<file path="config.mk">
export PLATFORM = ihp-sg13g2
export DESIGN_NAME = stack_arbiter
export DESIGN_NICKNAME = d
export VERILOG_FILES = /design/src/rtl/stack_arbiter.sv
export SDC_FILE = /design/constraint.sdc
export NUM_CORES = 1
export LEC_CHECK = 0
export ABC_CLOCK_PERIOD_IN_PS = 2200
export BUFFER_PORTS_ARGS = -buffer_cell sg13g2_buf_2
export CORE_ASPECT_RATIO = 0.8
export CORE_MARGIN = 20
export CORE_UTILIZATION = 40
export DETAILED_ROUTE_END_ITERATION = 8
export PLACE_DENSITY_LB_ADDON = 0.25
export SETUP_SLACK_MARGIN = 0.02
export SLEW_MARGIN = 20
export SYNTH_ARGS = -nofsm -noshare
export SYNTH_HDL_FRONTEND = slang
export SYNTH_SLANG_ARGS = --single-unit
</file>
<file path="constraint.sdc">
create_clock -name clk -period 2.2 [get_ports clk]
set_clock_uncertainty 0.05 [all_clocks]
set_input_delay 0.44 -clock clk [delete_from_list [all_inputs] [get_ports clk]]
set_output_delay 0.44 -clock clk [all_outputs]
set_load 0.05 [all_outputs]
</file>
<file path="src/rtl/stack_arbiter.sv">
// Shares one synchronous single-port stack memory between two requesters.
// Round-robin arbitration, IDLE/EXEC/RESP sequencing, sticky overflow/underflow flags.
module stack_arbiter #(
  parameter int DATA_W = 32,
  parameter int DEPTH  = 10,
  parameter int PTR_W  = 4
) (
  input  logic              clk,
  input  logic              rst,
  input  logic              req0_push,
  input  logic              req0_pop,
  input  logic [DATA_W-1:0] req0_data,
  output logic              ack0,
  input  logic              req1_push,
  input  logic              req1_pop,
  input  logic [DATA_W-1:0] req1_data,
  output logic              ack1,
  output logic              err,
  output logic [DATA_W-1:0] rd_data,
  output logic [PTR_W-1:0]  count,
  output logic              full,
  output logic              empty,
  output logic              ovrflw,
  output logic              undrflw,
  output logic              mem_we,
  output logic [PTR_W-1:0]  mem_addr,
  output logic [DATA_W-1:0] mem_wdata,
  input  logic [DATA_W-1:0] mem_rdata,
  output logic [1:0]        dbg_state_o
);
  // Handshake: a requester holds push/pop/data until its one-cycle ack; the
  // request is sampled only in IDLE, so anything still high there is a new op.
  typedef enum logic [1:0] {IDLE = 2'd0, EXEC = 2'd1, RESP = 2'd2} state_t;
  typedef enum logic [1:0] {OP_PUSH = 2'd0, OP_POP = 2'd1, OP_ILL = 2'd2} op_t;

  localparam logic [PTR_W-1:0] DEPTH_P = PTR_W'(DEPTH);
  localparam logic [PTR_W-1:0] ONE_P   = PTR_W'(1);

  state_t            state_q, state_d;
  op_t               op_q, op_d;
  logic              win_q, win_d;
  logic              last_q, last_d;
  logic              rej_q, rej_d;
  logic              ovf_q, ovf_d;
  logic              udf_q, udf_d;
  logic [DATA_W-1:0] data_q, data_d;
  logic [DATA_W-1:0] rd_q, rd_d;
  logic [DATA_W-1:0] wdata_q, wdata_d;
  logic [PTR_W-1:0]  count_q, count_d;
  logic [PTR_W-1:0]  addr_q, addr_d;
  logic              p0, p1, gnt, w_push, w_pop;

  always_comb begin
    state_d = state_q;
    op_d    = op_q;
    win_d   = win_q;
    last_d  = last_q;
    rej_d   = rej_q;
    ovf_d   = ovf_q;
    udf_d   = udf_q;
    data_d  = data_q;
    rd_d    = rd_q;
    wdata_d = wdata_q;
    count_d = count_q;
    addr_d  = addr_q;
    mem_we  = 1'b0;
    ack0    = 1'b0;
    ack1    = 1'b0;
    err     = 1'b0;
    p0      = req0_push | req0_pop;
    p1      = req1_push | req1_pop;
    gnt     = (p0 && p1) ? ~last_q : p1;
    w_push  = gnt ? req1_push : req0_push;
    w_pop   = gnt ? req1_pop  : req0_pop;
    case (state_q)
      IDLE: begin
        if (p0 || p1) begin
          win_d   = gnt;
          last_d  = gnt;
          data_d  = gnt ? req1_data : req0_data;
          op_d    = (w_push && w_pop) ? OP_ILL : (w_push ? OP_PUSH : OP_POP);
          state_d = EXEC;
        end
      end
      EXEC: begin
        state_d = RESP;
        rej_d   = 1'b0;
        case (op_q)
          OP_PUSH: begin
            if (count_q < DEPTH_P) begin
              mem_we  = 1'b1;
              addr_d  = count_q;
              wdata_d = data_q;
              count_d = count_q + ONE_P;
            end else begin
              rej_d = 1'b1;
              ovf_d = 1'b1;
            end
          end
          OP_POP: begin
            if (count_q != '0) begin
              addr_d  = count_q - ONE_P;
              count_d = count_q - ONE_P;
            end else begin
              rej_d = 1'b1;
              udf_d = 1'b1;
            end
          end
          default: rej_d = 1'b1;
        endcase
      end
      RESP: begin
        state_d = IDLE;
        ack0    = ~win_q;
        ack1    = win_q;
        err     = rej_q;
        if (rej_q) rd_d = '0;
        else if (op_q == OP_POP) rd_d = mem_rdata;
      end
      default: state_d = IDLE;
    endcase
    // Reset aborts whatever is in flight: no write, no completion.
    if (rst) begin
      mem_we = 1'b0;
      ack0   = 1'b0;
      ack1   = 1'b0;
      err    = 1'b0;
    end
  end

  always_ff @(posedge clk) begin
    if (rst) begin
      state_q <= IDLE;
      op_q    <= OP_PUSH;
      win_q   <= 1'b0;
      last_q  <= 1'b1;
      rej_q   <= 1'b0;
      ovf_q   <= 1'b0;
      udf_q   <= 1'b0;
      data_q  <= '0;
      rd_q    <= '0;
      wdata_q <= '0;
      count_q <= '0;
      addr_q  <= '0;
    end else begin
      state_q <= state_d;
      op_q    <= op_d;
      win_q   <= win_d;
      last_q  <= last_d;
      rej_q   <= rej_d;
      ovf_q   <= ovf_d;
      udf_q   <= udf_d;
      data_q  <= data_d;
      rd_q    <= rd_d;
      wdata_q <= wdata_d;
      count_q <= count_d;
      addr_q  <= addr_d;
    end
  end

  assign rd_data     = rd_d;
  assign count       = count_q;
  assign full        = (count_q == DEPTH_P);
  assign empty       = (count_q == '0);
  assign ovrflw      = ovf_q;
  assign undrflw     = udf_q;
  assign mem_addr    = addr_d;
  assign mem_wdata   = wdata_d;
  assign dbg_state_o = state_q;
endmodule
</file>
## After elaboration in Yosys (flattened, before gate mapping)

Cells that the tools add are included.

| cells by class | value |
|---|---|
| reduce and logical (&&, ||, !) cells | 12 |
| multiplexer cells | 34 |
| order comparisons | 1 |
| equality and inequality tests | 7 |
| add/subtract/negate cells | 2 |
| multiply operators | 0 |
| div/mod/pow operators | 0 |
| shift-type cells | 0 |
| bitwise gates (word level) | 6 |

Operators with widths:

| kind | number |
|---|---|
| $mux 32 | 7 |
| $mux 4 | 5 |
| $mux 1 | 16 |
| $pmux 4 s2 | 2 |
| $ne 2x2->1 const B | 3 |
| $reduce_and 3->1 | 2 |
| $add 4x1->4 const B | 1 |
| $eq 2x1->1 const B | 2 |
| $eq 4x4->1 const B | 1 |
| $logic_not 2->1 | 2 |
| $logic_not 4->1 | 1 |
| $lt 4x4->1 const B | 1 |
| $mux 2 | 2 |
| $not 1->1 | 4 |
| $pmux 2 s2 | 1 |
| $reduce_and 4->1 | 1 |
| $reduce_bool 4->1 | 1 |
| $sub 4x1->4 const B | 1 |
| $eq 2x2->1 const B | 1 |
| $logic_and 1x1->1 | 2 |
| $or 1x1->1 | 2 |
| $pmux 1 s2 | 1 |
| $reduce_and 2->1 | 1 |
| $reduce_bool 2->1 | 1 |
| $logic_or 1x1->1 | 1 |

| storage, ports and cells | value |
|---|---|
| memories kept | 0 |
| latch bits | 0 |
| memory bits (writable) | 0 |
| bits in registers | 113 |
| memory bits (read-only) | 0 |

## Longest topological paths before layout

Gate-level depths: netlist (run 1).

| depth | value |
|---|---|
| word-level depth | 6 |
| gate-level depth with buffers | 8 |
| mapped depth without buffers | 4 |

## Worst setup path after synthesis (run 1)

OpenSTA, ideal clock, no wires.

| path | value |
|---|---|
| path kind | register to output |
| from | register count_q[3] (netlist: count[3]) |
| to | output mem_addr[0] |
| buffers on the path | 1 |
| setup slack | 182 ps |
| data arrival time | 1528 ps |
| required time | 1710 ps |
| stages on the path, launching flop included | 6 |
| path through | dfrbpq_1 -> buf_4 -> nor4_2 -> or3_1 -> a22oi_1 -> a22oi_1 |

| between the ends | value |
|---|---|
| longest elaborated chain between the ends | 4 |
| elaborated cells on any way between the ends | 6 |
| those cells by class | 1 x order compare; 4 x mux; 1 x reduce/logical |

RTL lines:

| element | line | source |
|---|---|---|
| start, declared | 49 | `logic [PTR_W-1:0] count_q, count_d;` |
| start signal, assigned | 156 | `count_q <= count_d;` |
| $lt 4x4->1 / $reduce_bool 4->1 (equally long branches) | 90, 101 |  |
| $mux 4, on equally long branches | 90, 101 |  |
| $pmux 4 s2 * | 88 | `case (op_q)` |
| $mux 4 * | 75 | `case (state_q)` |
| end, declared | 26 | `output logic [PTR_W-1:0] mem_addr,` |

Every way passes the cells marked *; elsewhere a longest branch is shown, timed or not.

## Worst setup path in the final report (run 1)

| path | value |
|---|---|
| from | register state_q[1] (netlist: dbg_state_o[1]) |
| to | output rd_data[31] |

| between the ends | value |
|---|---|
| longest elaborated chain between the ends | 2 |

RTL lines:

| element | line | source |
|---|---|---|
| start, declared | 39 | `state_t state_q, state_d;` |
| start signal, assigned | 146 | `state_q <= state_d;` |
| $eq 2x2->1 | 75 |  |
| $mux 32 | 75 |  |
| end, declared | 19 | `output logic [DATA_W-1:0] rd_data,` |

Every way passes these cells.

==> results of run 1 <==
## state kept, by name, indices dropped and copies added (netlist names)
register and flops:
data_q 32, rd_q 32, wdata_q 32, addr_q 4, count 4, dbg_state_o 2, op_q 2, last_q 1
ovrflw 1, rej_q 1, undrflw 1, win_q 1
## how the worst min path moves through the flow
| stage | cells past startpoint | end | startpoint |
|---|---|---|---|
| floorplan | 2 | win_q | win_q |
| global placement | 2 | undrflw | undrflw |
| detailed placement | 2 | undrflw | undrflw |
| CTS | 3 | data_q[16] | req1_data[16] |
| global route | 3 | data_q[16] | req1_data[16] |
| finish | 2 | undrflw | undrflw |
## power groups by stage
stage | Clock (mW) | Sequential [mW] | Combinational, mW
2_1_floorplan | 0 | 3.02 | 0.551
3_3_place_gp | 0 | 3.02 | 0.749
3_5_place_dp | 0 | 3.03 | 0.760
4_1_cts | 3.04 | 3.01 | 0.768
5_1_grt | 3.18 | 3.02 | 0.841
6_report | 3.01 | 3.01 | 0.770
## cell type report
| class | count | area [um^2] |
|---|---|---|
| clock buffers | 49 | 1500 |
| clock inverters | 15 | 81.6 |
| fillers | 1377 | 10800 |
| inverters | 7 | 38.1 |
| multi-input cells | 400 | 4430 |
| flip-flops and latches | 113 | 5540 |
| tie cells | 113 | 820 |
| repair buffers | 260 | 2270 |
## placed cells by master, fill, tap and decap left out, types with 33 or more instances in the layout
cell type	synthesis	final
buf_2	8	185
dfrbpq_1	113	113
tiehi	1	113
and2_1	72	72
o21ai_1	71	71
mux2_1	69	69
buf_1	33	69
a21oi_1	41	41
a21o_1	38	38
nor2b_1	34	34
buf_8	5	33
## cell families (layout without fill, tap and decap cells)
family,Yosys count,after routing
AOI/OAI and AO/OA,158,158
xor gates and xnor gates,1,1
buffers and inverters,61,331
DFF,113,113
muxes,69,69
other,1,113
and+or+nand+nor,172,172
## through the flow
stage / util, % / power [mW] / cell area [um^2] / hold slack [ps]
2_1_floorplan: - / 3.57 / 11500 / 238
3_3_place_gp: 51.2 / 3.77 / 13000 / 224
3_5_place_dp: 51.2 / 3.79 / 13000 / 237
4_1_cts: 57.5 / 6.82 / 14600 / 237
5_1_grt: 57.7 / 7.04 / 14700 / 225
6_report: 57.7 / 6.79 / 14700 / 238
## layer usage
metal	vias to the layer above	GRT usage (%)	part of all wire, %
Metal5	-	0	0
Metal4	0	0	1.9
Metal3	75	12.2	42
Metal2	2226	20.4	57
Metal1	2701	-	-
## worst reg2reg max path, stage by stage, from the launching register on
cell	delay, ps
dfrbpq_1	180
buf_1	150
nor4_2	300
a22oi_1	190
buf_1	160
nand3b_1	90
mux2_1	170
## timing repair
item                                    CTS  global route
hold buffers                              0             0
pin swaps                                 1             2
endpoints found under the setup margin   45            32
setup buffers                             2             3
gates resized for setup                   7             6
==> flow_metrics.py, run 1 <==
metrics = {
    "run_status": {
        "status": "complete, but fails checks",
        "violations": "max-fanout violations",
    },
    "synth": {
        "synthesis.instances": 575,
        "synth_area_per_cell_um2": 18.5,
        "synth_xor_xnor_area_share_pct": 0.136,
        "synth_mux_area_share_pct": 11.8,
        "yosys.area.top_type_share_pct": 52.0,
        "ys_seq_area_share_pct": 52.0,
        "yosysUniqueCellTypes": 33,
        "synth_flop_cell": "dfrbpq_1",
        "synth-seq-cells": 113,
        "synth_common_cells": "dfrbpq_1, and2_1, o21ai_1",
        "synth_compound_area_share_pct": 15.0,
        "ys_warn_count": 1,
        "yosys.area_share.simple_pct": 14.8,
        "netlist_top_cells_area": "dfrbpq_1, mux2_1, and2_1, o21ai_1, a21o_1",
        "synthesis.area_mm2": 0.0107,
        "synth_comb_area_leader": "compound AO/OA/AOI/OAI gates",
        "yosysMostFrequentCell": "dfrbpq_1",
        "synth_top_area_cell": "dfrbpq_1",
    },
    "clocking": {
        "clk_latency_ps": 360,
        "cts_sinks": 113,
        "cts_max_path_buffers": 3,
        "cts_tree": "done",
        "path_clk_slew_ps": 20,
        "root_buffer": "buf_8",
        "cts_buffers": 49,
        "h-tree-depth": 5,
    },
    "power_and_ir_drop": {
        "intPower_mw": 5.43,
        "seqPwrFrac_pct": 44.3,
        "power_leakage_nw": 776,
        "p_switching_mw": 1.36,
        "switching_share_pct": 20.0,
        "pwr_density_cell_mw_per_mm2": 462,
        "clockPowerShare_pct": 44.3,
        "p_comb_share_pct": 11.3,
        "ir_drop_mv": 4.90,
    },
    "setup_path": {
        "crit_end": "rd_data[31]",
        "crit_required_ps": 1710,
        "cp-end-kind": "output pin",
        "r2r_cells": 6,
        "cp.arrival_ps": 1570,
        "crit_path_top_delay_cell": "dfrbpq_1",
        "crit_path_start_kind": "flop",
        "r2r_start": "count[3]",
        "cp_top_family": "simple AND/OR/NAND/NOR gates",
        "crit_start": "dbg_state_o[1]",
        "cp.buffers_inverters": 2,
        "critPathKind": "flop to output pin",
        "rr_endpoint": "count[2]",
        "max_stage_delay_ps": 260,
        "rrSetupSlack_ps": 800,
        "path_depth": 6,
        "crit_path_cell_trace": "nand2b_1 -> or2_2 -> buf_1 -> mux2_1 -> and2_1 -> buf_2",
        "crit_path_max_fanout": 8,
    },
    "layout": {
        "finalNonFillerCells": 957,
        "diodes": 0,
        "nNetsFinal": 1046,
        "drive_gt1_share_pct": 25.8,
        "syn_to_final_growth_pct": 37.8,
    },
    "timing": {
        "fmax_mhz": 487,
        "period_needed_ps": 2060,
        "layout_setup_ws_ps": 145,
        "worstMarginPinSlew_ps": 281,
        "rsz0062_at_grt": "yes",
        "drv_fanout": 1,
        "setup_viol": 0,
        "relSlewSlack_pct": 88.8,
        "tns_ps": 0,
        "slew_viol_final": 0,
        "hold_violations": 0,
        "period_share_pct": 93.4,
    },
    "die": {
        "core_area_mm2": 0.0254,
        "row_count": 37,
        "die_x_um": 222,
        "tapCellCount": 0,
        "dieArea_mm2": 0.0414,
        "fp.dieH_um": 186,
        "initial_core_util_pct": 41.9,
        "io_pins": 184,
    },
    "drt": {
        "drt-initial-drc-count": 295,
        "drt_first_pass_iters": 4,
        "num_vias": 5002,
        "wl_metal3_um": 10200,
        "wl_per_cell_um": 25.7,
        "antenna_left": 0,
        "viasPerCell": 5.23,
        "drc": 0,
        "drt-metal2-wl_um": 13900,
        "wl_um": 24600,
        "wl_metal4_um": 470,
    },
    "placement": {
        "dp.cells": 888,
        "io_buffers": 183,
        "dp_hpwl_um": 19500,
        "place_ws_ps": 320,
        "gp_congestion": 0.566,
    },
    "job": {
        "drv_cap": 0,
    },
    "grt": {
        "grt_overflow": 0,
        "antenna_found_initial": 0,
        "grt_pass1_wl_um": 36800,
        "grt_pass1_vias": 5319,
        "grt_max_degree": 17,
        "grt_usage_pct": 7.92,
    },
    "hold_path": {
        "hold_class": "flop to flop",
    },
}
No activity file was read; power rests on OpenSTA's default activity.
==> run 2: changes to the inputs <==
Settings changed: BUFFER_PORTS_ARGS -buffer_cell sg13g2_buf_2 to -buffer_cell sg13g2_buf_4.
==> run 2 against run 1 <==
Against the previous run:
- the flow still finishes with violations (max-fanout violations)
- sequential share of layout area fell by 2.3 points
- clock power is essentially flat
- largest cell class unchanged
- first-iteration DRC count fell by 21%
- global-route usage about the same
- sequential cell count unchanged
- critical path type unchanged
- setup slack worse by 11 ps
- die area unchanged
==> flow_metrics.py, run 2 (synthesis results as in run 1) <==
metrics = {
    "run_status": {
        "status": "complete, but fails checks",
        "violations": "max-fanout violations",
    },
    "die": {
        "dieArea_mm2": 0.0414,
        "fp.dieH_um": 186,
        "initial_core_util_pct": 41.9,
        "die_x_um": 222,
        "core_area_mm2": 0.0254,
        "row_count": 37,
        "tapCellCount": 0,
        "io_pins": 184,
    },
    "drt": {
        "wl_metal3_um": 10200,
        "drt-metal2-wl_um": 14100,
        "wl_metal4_um": 372,
        "viasPerCell": 5.20,
        "drc": 0,
        "wl_per_cell_um": 25.9,
        "drt-initial-drc-count": 232,
        "antenna_left": 0,
        "wl_um": 24700,
        "drt_first_pass_iters": 4,
        "num_vias": 4951,
    },
    "layout": {
        "post-route-cell-area_mm2": 0.0156,
        "diodes": 0,
        "drive_gt1_share_pct": 26.3,
        "layout_commonest_cell": "buf_4",
        "nFillCells": 1297,
        "multi_input_area_mm2": 0.00443,
        "layout_common_cells": "buf_4, dfrbpq_1, tiehi",
        "largestRegisters": "data_q: 32 flops, rd_q: 32 flops, wdata_q: 32 flops",
        "nNetsFinal": 1041,
        "regArea_mm2": 0.00554,
        "syn_to_final_growth_pct": 46.6,
        "post-route-util_pct": 61.4,
    },
    "setup_path": {
        "crit_path_top_delay_cell": "dfrbpq_1",
        "rr_endpoint": "rd_q[25]",
        "r2r_start": "dbg_state_o[1]",
        "rrSetupSlack_ps": 720,
        "crit_path_cell_trace": "nand2b_1 -> or2_1 -> buf_2 -> mux2_1 -> and2_1 -> buf_4",
        "critPathKind": "flop to output pin",
        "crit_required_ps": 1710,
        "cp_top_family": "simple AND/OR/NAND/NOR gates",
        "cp.buffers_inverters": 2,
        "max_stage_delay_ps": 270,
        "r2r_cells": 6,
        "crit_path_max_fanout": 8,
        "crit_path_start_kind": "flop",
        "cp-end-kind": "output pin",
        "cp.arrival_ps": 1580,
    },
    "hold_path": {
        "hold_start": "rst",
        "whs_endpoint": "count[0]",
        "hold_class": "input port to flop",
        "worstHoldPathCells": 2,
    },
    "clocking": {
        "root_buffer": "buf_8",
        "holdBufCountCts": 0,
        "cts_sinks": 113,
        "cts_buffers": 49,
        "clk_latency_ps": 360,
        "cts_tree": "done",
        "h-tree-depth": 5,
        "cts_max_path_buffers": 3,
        "path_clk_slew_ps": 30,
    },
    "timing": {
        "drv_fanout": 1,
        "relSlewSlack_pct": 87.6,
        "slew_viol_final": 0,
        "hold_violations": 0,
        "timing.hold.ws_ps": 190,
        "tns_ps": 0,
        "period_needed_ps": 2070,
        "period_share_pct": 93.9,
        "setup_viol": 0,
        "rsz0062_at_grt": "no",
        "fmax_mhz": 484,
        "worstMarginPinSlew_ps": 311,
    },
    "placement": {
        "place_area_mm2": 0.0140,
        "gp_congestion": 0.560,
        "io_buffers": 183,
        "dp_hpwl_um": 19700,
    },
    "grt": {
        "antenna_found_initial": 0,
        "grt_pass1_vias": 5442,
        "grt_overflow": 0,
        "grt_pass1_wl_um": 37500,
        "grt_usage_pct": 7.96,
        "grt_max_degree": 17,
    },
    "job": {
        "drv_cap": 0,
    },
    "power_and_ir_drop": {
        "pwr_density_cell_mw_per_mm2": 440,
        "power_leakage_nw": 747,
        "ir_drop_mv": 4.16,
    },
}
run 2: through the flow:
step	worst slack (ps)	power, mW	cells
floorplan	182	3.57	687
global placement	433	3.85	882
detailed placement	352	3.87	882
CTS	44.0	6.91	947
global route	23.0	7.09	952
finish	134	6.87	952
run 2: what timing repair did:
action / 4_1_cts / 5_1_grt
endpoints found under the setup margin: 16 / 41
pin swaps: 0 / 1
setup buffers: 1 / 5
gates resized for setup: 0 / 6
gates cloned: 0 / 0
run 2: final cells by class:
class                           count  share of cell area (%)
Clock buffer                       49                    9.63
Sequential cell                   113                    35.5
Multi-Input combinational cell    400                    28.4
Tie cell                          113                    5.25
Clock inverter                     15                   0.523
Timing Repair Buffer              255                    20.5
Inverter                            7                   0.244
run 2: report_power, final:
part	internal, mW	switching, mW
logic	0.372	0.469
registers	2.96	0.0524
clock network	2.17	0.852
run 2: worst max path at each step:
stage / startpoint / to / cells after the start
floorplan: count[3] / mem_addr[0] / 5
global placement: op_q[1] / rd_data[28] / 6
detailed placement: op_q[1] / rd_data[16] / 6
CTS: dbg_state_o[0] / mem_wdata[13] / 6
global route: dbg_state_o[1] / rd_data[11] / 6
finish: dbg_state_o[1] / rd_data[16] / 6
run 2: layer usage:
layer   share of wire [%]  up-vias  GRT usage [%]
Metal3                 41       68           12.4
Metal2                 57     2191           20.3
Metal5                  0        -              0
Metal1                  -     2692              -
Metal4                1.5        0              0
==> run 3: changes to the inputs <==
Settings changed: ABC_AREA set to 1.
==> run 3 against run 2 <==
Against the previous run:
- the run still ends with max-fanout violations unresolved
- sequential power hardly changed
- synthesized cell count is 16% higher
- non-clock buffer count is 4 higher
- global-route usage hardly changed
- die area is 0.82% lower
- synthesized area is 1.0% lower
- combinational power is 12% higher
- routed wire length is 1.4% lower
- via count is 4.3% higher
- critical path type unchanged
- largest power group is now registers
==> flow_metrics.py, run 3 <==
metrics = {
    "synth": {
        "yosysUniqueCellTypes": 22,
        "synthesis.instances": 665,
        "ys_warn_count": 1,
        "ys_seq_area_share_pct": 52.5,
        "synth_area_per_cell_um2": 15.9,
        "synth_common_cells": "dfrbpq_1, a21oi_1, inv_1",
        "synth_flop_cell": "dfrbpq_1",
        "synth_top_area_cell": "dfrbpq_1",
        "yosys.area.top_type_share_pct": 52.5,
        "synthesis.area_mm2": 0.0105,
        "synth-seq-cells": 113,
        "yosysMostFrequentCell": "dfrbpq_1",
        "netlist_top_cells_area": "dfrbpq_1, a21oi_1, o21ai_1, a21oi_2, nand2_1",
    },
    "power_and_ir_drop": {
        "power_leakage_nw": 734,
        "ir_drop_mv": 18.7,
        "pwr_density_cell_mw_per_mm2": 450,
    },
    "setup_path": {
        "crit_path_max_fanout": 8,
        "cp.arrival_ps": 1560,
        "crit_path_start_kind": "flop",
        "cp-end-kind": "output pin",
        "critPathKind": "flop to output pin",
        "crit_required_ps": 1710,
    },
    "die": {
        "io_pins": 184,
        "tapCellCount": 0,
        "core_area_mm2": 0.0253,
        "fp.dieH_um": 185,
        "initial_core_util_pct": 41.7,
        "row_count": 37,
        "dieArea_mm2": 0.0410,
        "die_x_um": 222,
    },
    "grt": {
        "grt_overflow": 0,
        "metal4_usage_pct": 0,
        "grt_usage_pct": 7.94,
        "antenna_found_initial": 0,
        "grt_util_metal3_pct": 13.9,
        "grt_busiest_layer": "Metal2",
        "grtUsagemetal2_pct": 18.3,
        "grt_pass1_vias": 5539,
        "grt_max_degree": 17,
        "grt_pass1_wl_um": 37200,
    },
    "layout": {
        "largestRegisters": "data_q: 32 flops, rd_q: 32 flops, wdata_q: 32 flops",
        "drive_gt1_share_pct": 27.7,
        "diodes": 0,
        "post-route-cell-area_mm2": 0.0155,
        "nNetsFinal": 1144,
        "layout_commonest_cell": "buf_4",
        "syn_to_final_growth_pct": 47.1,
        "finalNonFillerCells": 1055,
        "layout_common_cells": "buf_4, tiehi, dfrbpq_1",
    },
    "clocking": {
        "cts_max_path_buffers": 3,
        "root_buffer": "buf_8",
        "cts_buffers": 49,
        "holdBufCountCts": 0,
        "clk_latency_ps": 360,
        "path_clk_slew_ps": 20,
        "cts_sinks": 113,
        "h-tree-depth": 5,
        "cts_tree": "done",
    },
    "run_status": {
        "status": "complete, but fails checks",
        "violations": "max-fanout violations",
    },
    "timing": {
        "worstMarginPinSlew_ps": 256,
        "relSlewSlack_pct": 89.8,
        "slew_viol_final": 0,
        "period_share_pct": 93.3,
        "period_needed_ps": 2050,
        "layout_setup_ws_ps": 148,
        "setup_viol": 0,
        "tns_ps": 0,
        "rsz0062_at_grt": "yes",
        "timing.hold.ws_ps": 199,
        "hold_violations": 0,
        "drv_fanout": 1,
        "fmax_mhz": 487,
    },
    "drt": {
        "drt_first_pass_iters": 4,
        "wl_metal3_um": 11500,
        "antenna_left": 0,
        "drt-metal2-wl_um": 12800,
        "num_vias": 5162,
        "wl_per_cell_um": 23.1,
        "drt-initial-drc-count": 171,
        "wl_um": 24300,
        "viasPerCell": 4.89,
        "drc": 0,
        "wl_metal4_um": 43,
    },
    "placement": {
        "dp.cells": 986,
        "io_buffers": 183,
        "place_ws_ps": 415,
        "dp_hpwl_um": 19200,
        "gp_congestion": 0.574,
        "place_area_mm2": 0.0139,
    },
    "hold_path": {
        "hold_class": "input port to flop",
    },
    "job": {
        "drv_cap": 0,
    },
}
[run 3: kinds of logic (layout without fill, tap and decap cells)]
family,Yosys count,after routing,synth area share [%]
AO/OA/AOI/OAI,213,213,20.4
XOR/XNOR,2,2,0.275
buffers and inverters,125,403,10.5
flip-flops,113,113,52.5
other,1,113,0.0688
AND/OR/NAND/NOR,211,211,16.3
[run 3: area by class of cell]
type | instances | area (um^2)
Timing Repair Buffer | 259 | 3230
Tie cell | 113 | 820
Sequential cell | 113 | 5540
Multi-Input combinational cell | 426 | 3890
Clock inverter | 15 | 81.6
Inverter | 80 | 443
Clock buffer | 49 | 1500
Fill cell | 1359 | 9800
[run 3: worst paths after layout]
kind | start | end | slack (ps) | depth (start not counted)
max | dbg_state_o[1] | rd_data[24] | 150 | 8
max reg2reg | dbg_state_o[0] | data_q[21] | 750 | 8
min | rst | wdata_q[28] | 200 | 2
min reg2reg | ovrflw | ovrflw | 240 | 2
[run 3: where the power goes]
group | total, mW | internal [mW] | switching [mW]
clock | 3.01 | 2.17 | 0.839
combinational | 0.939 | 0.366 | 0.573
sequential | 3.03 | 2.98 | 0.0538
[run 3: repair_timing]
action / CTS / global route
setup buffers: 0 / 5
resized for setup: 0 / 5
endpoints found under the setup margin: 0 / 22
[run 3: per-stage QoR]
step           power (mW)  util [%]
6_report             6.98      61.3
2_1_floorplan        3.65         -
5_1_grt              7.21      61.3
4_1_cts              7.01      61.1
3_3_place_gp         3.98      54.8
3_5_place_dp         3.98      54.8
[run 3: layer usage]
layer | vias to the layer above | share of wire (%)
Metal2 | 2247 | 53
Metal1 | 2891 | -
Metal3 | 24 | 47
Metal5 | - | 0
Metal4 | 0 | 0.18
[run 3: worst max-delay path, stage by stage, from the launching register on]
cell and delay (ps):
dfrbpq_1 200, inv_1 50, nor2_1 140, nand2_2 160
buf_2 150, buf_1 140, o21ai_1 130, a21oi_1 80
buf_4 140
